`src/rtl/pwm_capture.sv`:
```
// pwm_capture: measures an asynchronous PWM input and reports its period,
// high time and duty cycle, where duty = floor(high*2^CTR_LEN/period).
//
// Ports:
//   clk        single clock, all state on the rising edge
//   reset_n    asynchronous active-low reset
//   enable     1 = capture running; 0 = FSM idles, divider aborts, results held
//   pwm_in     asynchronous PWM input
//   duty       decoded duty cycle, saturated to all ones
//   period     last measured period in clk cycles
//   high_time  last measured high time in clk cycles
//   valid      one-cycle pulse when duty/period/high_time update
//   timeout    level, set when no rising edge is seen for 2^CNT_W-1 cycles
//   overrun    sticky, set when a measurement is dropped (divider busy)
module pwm_capture #(
  parameter int CTR_LEN = 6,
  parameter int CNT_W   = 16
) (
  input  logic               clk,
  input  logic               reset_n,
  input  logic               enable,
  input  logic               pwm_in,
  output logic [CTR_LEN-1:0] duty,
  output logic [CNT_W-1:0]   period,
  output logic [CNT_W-1:0]   high_time,
  output logic               valid,
  output logic               timeout,
  output logic               overrun
);

  localparam int DCW = $clog2(CTR_LEN + 1);
  localparam logic [CNT_W-1:0] CNT_MAX = '1;

  typedef enum logic [1:0] {IDLE, HIGH, LOW} state_t;
  state_t state, state_nxt;

  logic s1, s2, s3;
  logic rise, fall;
  logic [CNT_W-1:0] per_cnt, hi_cnt;
  logic cnt_load, per_inc, hi_inc, complete, tmo_evt;

  // divider state
  logic               busy, sat;
  logic [DCW-1:0]     dcnt;
  logic [CNT_W:0]     rem, trial, rem_nxt;
  logic [CNT_W-1:0]   dvs, hi_l;
  logic [CTR_LEN-1:0] q;
  logic               ge, last;

  // 2-flop synchronizer plus one delay stage for edge detection
  always_ff @(posedge clk or negedge reset_n) begin
    if (!reset_n) {s1, s2, s3} <= '0;
    else          {s1, s2, s3} <= {pwm_in, s1, s2};
  end

  assign rise = s2 & ~s3;
  assign fall = ~s2 & s3;

  // Timeout fires once; the held timeout flag suppresses repeats until a
  // rising edge restarts the measurement.
  assign tmo_evt = enable && (per_cnt == CNT_MAX) && !timeout;

  always_ff @(posedge clk or negedge reset_n) begin
    if (!reset_n) state <= IDLE;
    else          state <= state_nxt;
  end

  always_comb begin
    state_nxt = state;
    if (!enable || tmo_evt) state_nxt = IDLE;
    else begin
      case (state)
        IDLE:    if (rise) state_nxt = HIGH;
        HIGH:    if (fall) state_nxt = LOW;
        LOW:     if (rise) state_nxt = HIGH;
        default: state_nxt = IDLE;
      endcase
    end
  end

  always_comb begin
    cnt_load = 1'b0;
    complete = 1'b0;
    per_inc  = 1'b0;
    hi_inc   = 1'b0;
    if (enable && !tmo_evt) begin
      case (state)
        // IDLE keeps counting so a dead input still produces a timeout
        IDLE: begin
          cnt_load = rise;
          per_inc  = !rise && !timeout && (per_cnt != CNT_MAX);
        end
        HIGH: begin
          per_inc = (per_cnt != CNT_MAX);
          hi_inc  = !fall && (hi_cnt != CNT_MAX);
        end
        LOW: begin
          cnt_load = rise;
          complete = rise;
          per_inc  = !rise && (per_cnt != CNT_MAX);
        end
        default: ;
      endcase
    end
  end

  always_ff @(posedge clk or negedge reset_n) begin
    if (!reset_n) begin
      per_cnt <= '0;
      hi_cnt  <= '0;
    end else if (!enable) begin
      per_cnt <= '0;
      hi_cnt  <= '0;
    end else if (cnt_load) begin
      per_cnt <= CNT_W'(1);
      hi_cnt  <= CNT_W'(1);
    end else begin
      if (per_inc) per_cnt <= per_cnt + 1'b1;
      if (hi_inc)  hi_cnt  <= hi_cnt + 1'b1;
    end
  end

  // Restoring divider. Step 0 only tests high >= period (the saturation
  // bit); steps 1..CTR_LEN shift the remainder and produce one quotient
  // bit each. While unsaturated, rem < dvs so the shift fits CNT_W+1 bits.
  assign trial   = (dcnt == '0) ? rem : {rem[CNT_W-1:0], 1'b0};
  assign ge      = trial >= {1'b0, dvs};
  assign rem_nxt = ge ? trial - {1'b0, dvs} : trial;
  assign last    = (dcnt == DCW'(CTR_LEN));

  always_ff @(posedge clk or negedge reset_n) begin
    if (!reset_n) begin
      busy      <= 1'b0;
      sat       <= 1'b0;
      dcnt      <= '0;
      rem       <= '0;
      dvs       <= '0;
      hi_l      <= '0;
      q         <= '0;
      duty      <= '0;
      period    <= '0;
      high_time <= '0;
      valid     <= 1'b0;
      timeout   <= 1'b0;
      overrun   <= 1'b0;
    end else begin
      valid <= 1'b0;
      if (!enable) begin
        busy <= 1'b0;
      end else begin
        if (busy) begin
          rem  <= rem_nxt;
          dcnt <= dcnt + 1'b1;
          if (dcnt == '0) sat <= ge;
          else            q   <= {q[CTR_LEN-2:0], ge};
          if (last) begin
            busy      <= 1'b0;
            valid     <= 1'b1;
            duty      <= sat ? '1 : {q[CTR_LEN-2:0], ge};
            period    <= dvs;
            high_time <= hi_l;
          end
        end
        if (complete) begin
          if (busy) overrun <= 1'b1;
          else begin
            busy <= 1'b1;
            dcnt <= '0;
            sat  <= 1'b0;
            q    <= '0;
            rem  <= {1'b0, hi_cnt};
            dvs  <= per_cnt;
            hi_l <= hi_cnt;
          end
        end
        if (cnt_load) timeout <= 1'b0;
        if (tmo_evt) begin
          timeout   <= 1'b1;
          valid     <= 1'b1;
          duty      <= s2 ? '1 : '0;
          period    <= '1;
          high_time <= '1;
        end
      end
    end
  end

endmodule

```
`config.mk`:
```
export PLATFORM = asap7
export DESIGN_NAME = pwm_capture
export DESIGN_NICKNAME = d
export VERILOG_FILES = /design/src/rtl/pwm_capture.sv
export SDC_FILE = /design/constraint.sdc
export NUM_CORES = 1
export LEC_CHECK = 0
export BUFFER_PORTS_ARGS = -buffer_cell BUFx2_ASAP7_75t_R
export CAP_MARGIN = 20
export CORE_ASPECT_RATIO = 0.75
export CORE_UTILIZATION = 40
export CORNER = WC
export DETAILED_ROUTE_END_ITERATION = 12
export PLACE_DENSITY = 0.66
export SYNTH_ARGS = -nofsm -noshare
export SYNTH_HDL_FRONTEND = slang
export SYNTH_SLANG_ARGS = --single-unit
export TNS_END_PERCENT = 100
```
`constraint.sdc`:
```
# times in ps, capacitances in fF
create_clock -name clk -period 900 [get_ports clk]
set_input_delay 45 -clock clk [delete_from_list [all_inputs] [get_ports clk]]
set_output_delay 45 -clock clk [all_outputs]
set_load 2 [all_outputs]
```
==> run_results.csv, run 1 <==
group,metric,value,unit
route,m3WireLength,1120,um
route,drtIter0Drc,223,
worst_setup_path,start_kind,"flip-flop",
finish,syn_to_final_growth,13.1,%
worst_setup_path,crit_path_top_delay_cell,"DFFASRHQNx1",
floorplan,dieArea,366,um^2
place,place.gp.congestion,0.589,
floorplan,dieHeight,16.8,um
logic_synthesis,synth_cell_types,41,
timing,fmax,1.18,GHz
floorplan,initial_utilization,0.408,
timing,finClkSkew,9.21,ps
timing,slew_headroom,0.143,
floorplan,coreArea,287,um^2
route,wl_per_cell,2.31,um
finish,finalNonFillerCells,1062,
worst_setup_path,crit_path_max_incr_delay,129,ps
route,drc,0,
timing,period_share,0.939,
finish,final_util,0.462,
worst_setup_path,worst-path-max-fanout,24,
clocking,clk_path_buf_depth,2,
timing,period_minus_slack,845,ps
clocking,clkTransAtPathRegs,24,ps
timing,hold_slack,11.2,ps
logic_synthesis,avgSynthCellArea,0.152,um^2
floorplan,num_rows,54,
clocking,numCtsBuffers,17,
timing,fin_ws,54.9,ps
worst_setup_path,criticalPathCategory,"flip-flop to flip-flop",
worst_setup_path,critPathArrivalTime,938,ps
route,drtAntennaViolNets,0,
finish,n_antenna_cell,0,
timing,worst_slew_pin_slew,274,ps
route,finalWirelength,2450,um
timing,rsz0062_at_grt,"false",
logic_synthesis,synthFlopType,"DFFASRHQNx1",
finish,fill_cells,1433,
clocking,cts-root-buf,"BUFx4",
timing,setup_violations,0,
timing,drv_slew,0,
global_routing,grt_pass1_wl,3860,um
worst_setup_path,cp_cell_sequence,"NAND3x1, BUFx5, AO21x1, XNOR2x2, OR2x2, AOI211x1, AOI211x1, OA211x2, BUFx6f, OR2x2, XNOR2x2, AO21x1",
run_status,status,"finished, final reports clean",
finish,regArea,51.9,um^2
place,placed_area,127,um^2
finish,stdcell_area,133,um^2
logic_synthesis,ys_ff_latch,137,
finish,layout-drive-gt1-share,0.289,
pwr,total_power,0.545,mW
job,max-cap-violations,0,
global_routing,first_global_vias,7042,
floorplan,io_pins,45,
place,dpl.cell_count,1021,
logic_synthesis,syn_inst,771,
logic_synthesis,synth_top_area_share,0.443,
logic_synthesis,ys_seq_area_frac,0.443,
place,dp_hpwl,1760,um
pwr,power.density,4110,mW/mm^2
logic_synthesis,synth_area_leaders,"DFFASRHQNx1, AOI22x1, AOI21x1",
worst_setup_path,cp-end-kind,"flip-flop",
pwr,power.leakage,1310,nW
global_routing,grt_max_degree,91,
logic_synthesis,synth_top_area_cell,"DFFASRHQNx1",
global_routing,grtUsageTotal,0.0830,
min_path,hold_path.class,"input pin to asynchronous set/reset pin",
route,m4WireLength,220,um
logic_synthesis,ys_warn_count,1,
logic_synthesis,syn_area,117,um^2
floorplan,die_width,21.8,um
clocking,htreeDepth,4,
clocking,clk_latency,127,ps
timing,fin_tns_setup,0,ps
route,first_pass_iters,4,
global_routing,grt_overflow,0,
timing,report.final.hold_viol_count,0,
clocking,cts_tree,"done",
worst_setup_path,required,993,ps
logic_synthesis,async_flop_share,1.00,
clocking,cts_sinks,137,
finish,finalNetCount,946,
finish,multi_input_area,58.0,um^2
route,routed-via-count,7978,
place,port_buffers,44,
route,viasPerCell,7.51,
pwr,peakVddDrop,1.70,mV
place,pre_cts_ws,72.1,ps
route,m2_length,1060,um
==> layout make-up <==
| type | instances | share of cell area |
|---|---|---|
| repair buffers | 69 | 0.0408 |
| flip-flops and latches | 137 | 0.391 |
| clock buffers | 20 | 0.0280 |
| multi-input cells | 507 | 0.437 |
| tie cells | 137 | 0.0452 |
| clock inverters | 12 | 0.0100 |
| well taps | 108 | 0.0237 |
| inverters | 72 | 0.0237 |
==> sequential cells by signal, summed over array words and instances, names as in the netlist <==
name	cells
duty	6
rem	17
hi_l	16
per_cnt	16
overrun	1
dvs	16
valid	1
high_time	16
timeout	1
hi_cnt	16
s1	1
period	16
s2	1
s3	1
dcnt	3
sat	1
state	2
busy	1
q	5
==> cells in the final DEF, fill, tap and decap left out, types with 6 or more instances in the layout <==
| cell type | n |
|---|---|
| OA21x2 | 39 |
| NAND2x1 | 28 |
| NOR2x1 | 23 |
| AND3x1 | 49 |
| OAI22x1 | 12 |
| OA211x2 | 11 |
| DFFASRHQNx1 | 137 |
| AND4x1 | 7 |
| XNOR2x2 | 29 |
| AO21x1 | 38 |
| AOI21x1 | 44 |
| AO31x2 | 6 |
| AOI211x1 | 9 |
| AND2x2 | 38 |
| AOI22x1 | 41 |
| OAI21x1 | 27 |
| OR4x1 | 10 |
| OR2x2 | 15 |
| BUFx10 | 17 |
| OR3x1 | 23 |
| TIEHIx1 | 137 |
| INVx1 | 72 |
| BUFx2 | 63 |
| XOR2x2 | 19 |
==> power breakdown <==
group | total (mW) | internal [mW] | leakage [nW] | switching [mW]
registers | 0.176 | 0.146 | 352 | 0.0294
logic | 0.234 | 0.125 | 868 | 0.109
clock network | 0.135 | 0.0724 | 94.2 | 0.0624
total | 0.545 | 0.344 | 1310 | 0.200
==> worst paths after layout <==
kind	start	to	slack (ps)	depth (start not counted)
max in group asynchronous	reset_n	rem[13]	799	4
setup / recovery	dcnt[1]	rem[0]	55	12
min in group clk	pwm_in	s1	23	5
setup reg to reg	dcnt[1]	rem[0]	55	12
hold / removal	reset_n	high_time[13]	11	4
hold reg to reg	s1	s2	64	1
==> worst max-delay path: cells and delay by family, from the launching register on <==
kind / cells / cell delay (ps)
AO/OA/AOI/OAI: 5 / 252
AND/OR/NAND/NOR: 3 / 174
buffers and inverters: 2 / 139
flip-flops: 1 / 129
XOR/XNOR: 2 / 102
==> synth_stat cells, drive strengths merged, types with 27 or more instances <==
library cell	instances
BUF	54
AOI22	41
AOI21	44
AND2	38
AND3	49
NAND2	28
AO21	40
INV	72
DFFASRHQN	137
XNOR2	30
OA21	39
OAI21	27
==> layer usage <==
metal | vias up | share of wire | track usage
M7 | - | 0 | 0
M6 | 0 | 0 | 0
M5 | 0 | 0.021 | 0.0183
M4 | 53 | 0.090 | 0.0244
M3 | 406 | 0.46 | 0.148
M2 | 4640 | 0.43 | 0.218
M1 | 2879 | - | -
==> kinds of logic after synthesis <==
group           synth area share
compound gates             0.255
xor+xnor                  0.0671
fa+ha+maj                0.00621
buf+inv                   0.0629
flops                      0.443
other cells             0.000373
simple gates               0.166
==> what timing repair did <==
| action | 4_1_cts | 5_1_grt |
|---|---|---|
| setup buffers | 0 | 0 |
| hold buffers | 9 | 0 |
| endpoints found under the setup margin | 0 | 0 |
| endpoints found under the hold margin | 95 | 0 |
(Power assumes the default switching activity.)
==> run 2, diff against run 1 <==
--- a/config.mk
+++ b/config.mk
@@ -14,2 +14,3 @@
 export PLACE_DENSITY = 0.66
+export RECOVER_POWER = 25
 export SYNTH_ARGS = -nofsm -noshare
==> constraint.sdc (replaced) <==
# times in ps, capacitances in fF
create_clock -name clk -period 900 [get_ports clk]
set_input_delay 135 -clock clk [delete_from_list [all_inputs] [get_ports clk]]
set_output_delay 135 -clock clk [all_outputs]
set_load 2 [all_outputs]
==> run_results.csv, run 2 (synthesized netlist as in run 1, its figures left out) <==
group,metric,value,unit
clocking,cts_resized,0,
floorplan,die_width,21.8,um
clocking,clk_latency,128,ps
route,wl_per_cell,2.28,um
worst_setup_path,start_kind,"flip-flop",
worst_setup_path,critPathArrivalTime,912,ps
route,viasPerCell,7.60,
floorplan,dieArea,366,um^2
pwr,peakVddDrop,1.96,mV
pwr,power.density,4140,mW/mm^2
clocking,htreeDepth,4,
timing,fmax,1.21,GHz
global_routing,grt_pass1_wl,3760,um
route,finalWirelength,2410,um
finish,layout-drive-gt1-share,0.286,
place,dp_hpwl,1770,um
min_path,holdPathStages,2,
worst_setup_path,required,986,ps
place,port_buffers,44,
worst_setup_path,rr_worst_depth,12,
timing,report.final.hold_viol_count,0,
finish,syn_to_final_growth,12.9,%
timing,slew_headroom,-0.583,
finish,largest_reg_flops,17,
route,drc,0,
global_routing,grt_max_degree,76,
clocking,cts_sinks,137,
floorplan,dieHeight,16.8,um
floorplan,io_pins,45,
clocking,numCtsBuffers,17,
min_path,hold_path.class,"input pin to flip-flop",
timing,period_share,0.917,
finish,finalNetCount,941,
run_status,status,"finished, violations left",
global_routing,first_global_vias,6871,
timing,fin_tns_setup,0,ps
finish,mostFrequentLayoutCells,"DFFASRHQNx1, TIEHIx1, INVx1, BUFx2, AND3x1",
clocking,cts-root-buf,"BUFx4",
timing,rsz0062_at_grt,"false",
job,max-cap-violations,0,
route,first_pass_iters,4,
timing,finClkSkew,8.93,ps
clocking,clk_path_buf_depth,2,
place,pre_cts_ws,93.1,ps
worst_setup_path,worst-path-max-fanout,14,
global_routing,grt_overflow,0,
clocking,cts_tree,"done",
timing,worst_slew_pin_slew,507,ps
route,drtIter0Drc,182,
timing,fin_ws,74.4,ps
timing,setup_violations,0,
route,routed-via-count,8037,
floorplan,initial_utilization,0.408,
pwr,power.leakage,1310,nW
floorplan,num_rows,54,
route,drtAntennaViolNets,0,
clocking,clkTransAtPathRegs,25,ps
timing,period_minus_slack,826,ps
worst_setup_path,criticalPathCategory,"flip-flop to flip-flop",
global_routing,grtUsageTotal,0.0809,
finish,n_antenna_cell,0,
timing,drv_slew,140,
floorplan,coreArea,287,um^2
finish,largest_register,"rem",
worst_setup_path,cp-end-kind,"flip-flop",
finish,fill_cells,1474,
run_status,violations,"max-slew violations",
place,place.gp.congestion,0.579,
run 2: cell types whose count changed in the layout (fill, tap and decap cells not counted), sizes merged:
cell and delta:
BUF -6, CKINVDC +1
run 2: critical path, cell delays in order, from the launching register on:
cell         delay (ps)
DFFASRHQNx1         130
NAND3x1              73
BUFx2                75
AO21x1               51
XNOR2x2              60
OR2x2                47
AOI211x1             40
AOI211x1             39
OA211x2             105
BUFx6f               54
OR3x1                47
AO21x1               34
AOI22x1              22
run 2: routing by layer:
| layer | wire [um] | track usage | vias up |
|---|---|---|---|
| M1 | - | - | 2868 |
| M2 | 1030 | 0.221 | 4631 |
| M3 | 1070 | 0.138 | 483 |
| M4 | 267 | 0.0234 | 55 |
| M5 | 44 | 0.0172 | 0 |
| M6 | 0 | 0 | 0 |
| M7 | 0 | 0 | - |
run 2: final cells by class:
cell class / instances / area [um^2] / share of cell area
clock buffer: 19 / 3.72 / 0.0281
tap: 108 / 3.15 / 0.0238
multi-input combinational: 507 / 58.0 / 0.438
timing repair buffer: 64 / 4.77 / 0.0360
sequential: 137 / 51.9 / 0.392
clock inverter: 13 / 1.79 / 0.0135
inverter: 72 / 3.15 / 0.0238
tie: 137 / 5.99 / 0.0452
run 2: final timing paths:
check	startpoint	to	slack, ps
max	dcnt[1]	rem[2]	74
min reg2reg	s1	s2	64
max reg2reg	dcnt[1]	rem[2]	74
min in group asynchronous	reset_n	high_time[13]	127
min	pwm_in	s1	34
max in group asynchronous	reset_n	rem[15]	377
run 2: power breakdown:
group,switching [mW],internal [mW],leakage (nW)
logic,0.108,0.125,857
registers,0.0295,0.147,352
clock network,0.0643,0.0747,99.8
total,0.202,0.346,1310
run 2: what timing repair did:
| action | in CTS | in global routing |
|---|---|---|
| hold endpoints to repair | 0 | 1 |
| setup buffers | 0 | 0 |
| hold buffers | 0 | 1 |
run 2: stage by stage:
stage / std cells / hold slack [ps] / power, mW / util / instance area, um^2
after global routing: 1057 / 24.8 / 0.568 / 0.461 / 132
after detailed placement: 1024 / 69.7 / 0.410 / 0.442 / 127
after global placement: 1024 / 67.7 / 0.410 / 0.442 / 127
after CTS: 1056 / 3.39 / 0.549 / 0.461 / 133
after floorplan: 907 / 67.2 / 0.385 / - / 123
final: 1057 / 33.8 / 0.549 / 0.461 / 132
==> run 3, diff against run 2 <==
Settings changed: ABC_AREA set to 1.
==> run_results.csv, run 3 <==
group,metric,value,unit
finish,mostFrequentLayoutCells,"INVx1, DFFASRHQNx1, TIEHIx1, NOR2x1, OAI21x1",
timing,rsz0062_at_grt,"false",
logic_synthesis,synthFlopType,"DFFASRHQNx1",
logic_synthesis,synth_cell_types,34,
finish,final_common_cell,"INVx1",
timing,worst_slew_pin_slew,518,ps
clocking,numCtsBuffers,17,
logic_synthesis,synth_area_leaders,"DFFASRHQNx1, OAI21x1, NOR2x1",
pwr,power.leakage,1430,nW
timing,slew_headroom,-0.617,
clocking,clk_path_buf_depth,2,
route,viasPerCell,7.17,
floorplan,die_width,22.9,um
timing,fin_tns_setup,0,ps
route,drc,0,
place,port_buffers,44,
finish,multi_input_area,66.7,um^2
global_routing,grt_max_degree,70,
logic_synthesis,ys_ff_latch,137,
global_routing,first_global_vias,8166,
timing,setup_violations,0,
clocking,htreeDepth,4,
finish,largest_register,"rem",
route,m2_length,1230,um
global_routing,grtUsageTotal,0.0884,
route,routed-via-count,9201,
logic_synthesis,synth_top_area_share,0.398,
clocking,clk_latency,127,ps
clocking,cts_setup_buffers,0,
route,m4WireLength,291,um
clocking,clkTransAtPathRegs,22,ps
run_status,violations,"max-slew violations",
pwr,seqPwrFrac,0.291,
timing,finClkSkew,8.14,ps
global_routing,grt_pass1_wl,4430,um
logic_synthesis,ys_warn_count,1,
place,dp_hpwl,2160,um
logic_synthesis,avgSynthCellArea,0.132,um^2
route,finalWirelength,2840,um
finish,regArea,51.9,um^2
clocking,cts-root-buf,"BUFx4",
finish,layout-drive-gt1-share,0.160,
min_path,hold_path.class,"input pin to flip-flop",
pwr,p_switching,0.167,mW
worst_setup_path,criticalPathCategory,"flip-flop to flip-flop",
route,m3WireLength,1290,um
floorplan,coreArea,320,um^2
floorplan,dieArea,403,um^2
logic_synthesis,synth_top_area_cell,"DFFASRHQNx1",
clocking,cts_tree,"done",
finish,fill_cells,1586,
pwr,peakVddDrop,1.36,mV
global_routing,grt_overflow,0,
run_status,status,"finished, violations left",
logic_synthesis,ys_seq_area_frac,0.398,
pwr,cellInternalPower,0.250,mW
floorplan,initial_utilization,0.408,
logic_synthesis,syn_area,130,um^2
route,drtAntennaViolNets,0,
worst_setup_path,start_kind,"flip-flop",
route,first_pass_iters,4,
logic_synthesis,syn_inst,990,
logic_synthesis,yosys-top-cells-count,"INVx1, DFFASRHQNx1, NOR2x1",
floorplan,dieHeight,17.6,um
finish,n_antenna_cell,0,
pwr,power_frac_comb,0.381,
finish,finalNetCount,1164,
finish,largest_reg_flops,17,
logic_synthesis,synth_most_common_cell,"INVx1",
pwr,power.density,2880,mW/mm^2
worst_setup_path,critPathArrivalTime,901,ps
worst_setup_path,required,992,ps
timing,fmax,1.24,GHz
place,place.gp.congestion,0.588,
timing,report.final.hold_viol_count,0,
timing,period_minus_slack,808,ps
finish,syn_to_final_growth,11.4,%
timing,hold_slack,36.9,ps
timing,period_share,0.898,
route,wl_per_cell,2.21,um
job,max-cap-violations,0,
clocking,cts_sinks,137,
worst_setup_path,worst-path-max-fanout,18,
timing,drv_slew,140,
pwr,swShare,0.398,
floorplan,num_rows,57,
route,drtIter0Drc,265,
logic_synthesis,async_flop_share,1.00,
floorplan,io_pins,45,
pwr,clkPwrFrac,0.328,
worst_setup_path,cp-end-kind,"flip-flop",
[run 3: path summary, 6_finish.rpt]
| kind | from | to | slack (ps) | depth (start not counted) |
|---|---|---|---|---|
| min in group asynchronous | reset_n | period[8] | 104 | 1 |
| max reg2reg | dcnt[0] | rem[0] | 92 | 14 |
| max in group asynchronous | reset_n | dvs[14] | 365 | 2 |
| max | dcnt[0] | rem[0] | 92 | 14 |
| min reg2reg | s1 | s2 | 68 | 1 |
| min | pwm_in | s1 | 37 | 2 |
[run 3: repair_timing]
item,4_1_cts,5_1_grt
gates resized for setup,0,0
hold endpoints to repair,0,1
hold buffers,0,1
[run 3: per-layer routing]
metal,global-route usage,part of all wire,vias to the layer above
M5,0.0145,0.012,0
M6,0,0,0
M7,0,0,-
M4,0.0284,0.10,40
M1,-,-,3415
M2,0.231,0.43,5233
M3,0.160,0.45,513
[run 3: power groups by stage]
stage          Sequential (mW)  Combinational [mW]  Clock, mW
2_1_floorplan            0.120               0.144          0
3_3_place_gp             0.124               0.158          0
3_5_place_dp             0.124               0.159          0
4_1_cts                  0.121               0.160      0.139
5_1_grt                  0.122               0.168      0.144
6_report                 0.122               0.159      0.137
[run 3: stage by stage]
step	instance area, um^2	worst slack, ps	utilization	power (mW)	std cells
finish	145	91.8	0.454	0.418	1284
global route	145	66.3	0.454	0.434	1284
CTS	145	99.6	0.454	0.419	1283
detailed placement	140	105	0.439	0.283	1253
global placement	140	120	0.439	0.282	1253
floorplan	136	185	-	0.264	1126
[run 3: cells by family after synthesis]
family | count (synthesis) | share of synthesized area
AND/OR/NAND/NOR | 324 | 0.237
AO/OA/AOI/OAI | 291 | 0.259
buffers and inverters | 225 | 0.0899
flip-flops | 137 | 0.398
XOR/XNOR | 11 | 0.0135
adder cells (fa/ha/maj) | 1 | 0.00157
other | 1 | 0.000335
[run 3: critical path: stages (launching register included)]
cell and delay, ps:
DFFASRHQNx1 147, NAND2x2 50, BUFx3 87, NOR3x1 51, OAI21x1 39, NAND2x1 34
NAND2x1 45, NOR2x1 31, AOI21x1 37, OAI21x1 32, NOR2x2 64, BUFx6f 64
AND2x2 40, OAI21x1 15, AOI21x1 25
[run 3: area by class of cell]
class | count | share of cell area
multi-input cells | 627 | 0.459
inverters | 179 | 0.0543
clock inverters | 5 | 0.00291
flip-flops and latches | 137 | 0.357
repair buffers | 60 | 0.0313
tie cells | 137 | 0.0412
well taps | 114 | 0.0229
clock buffers | 25 | 0.0311
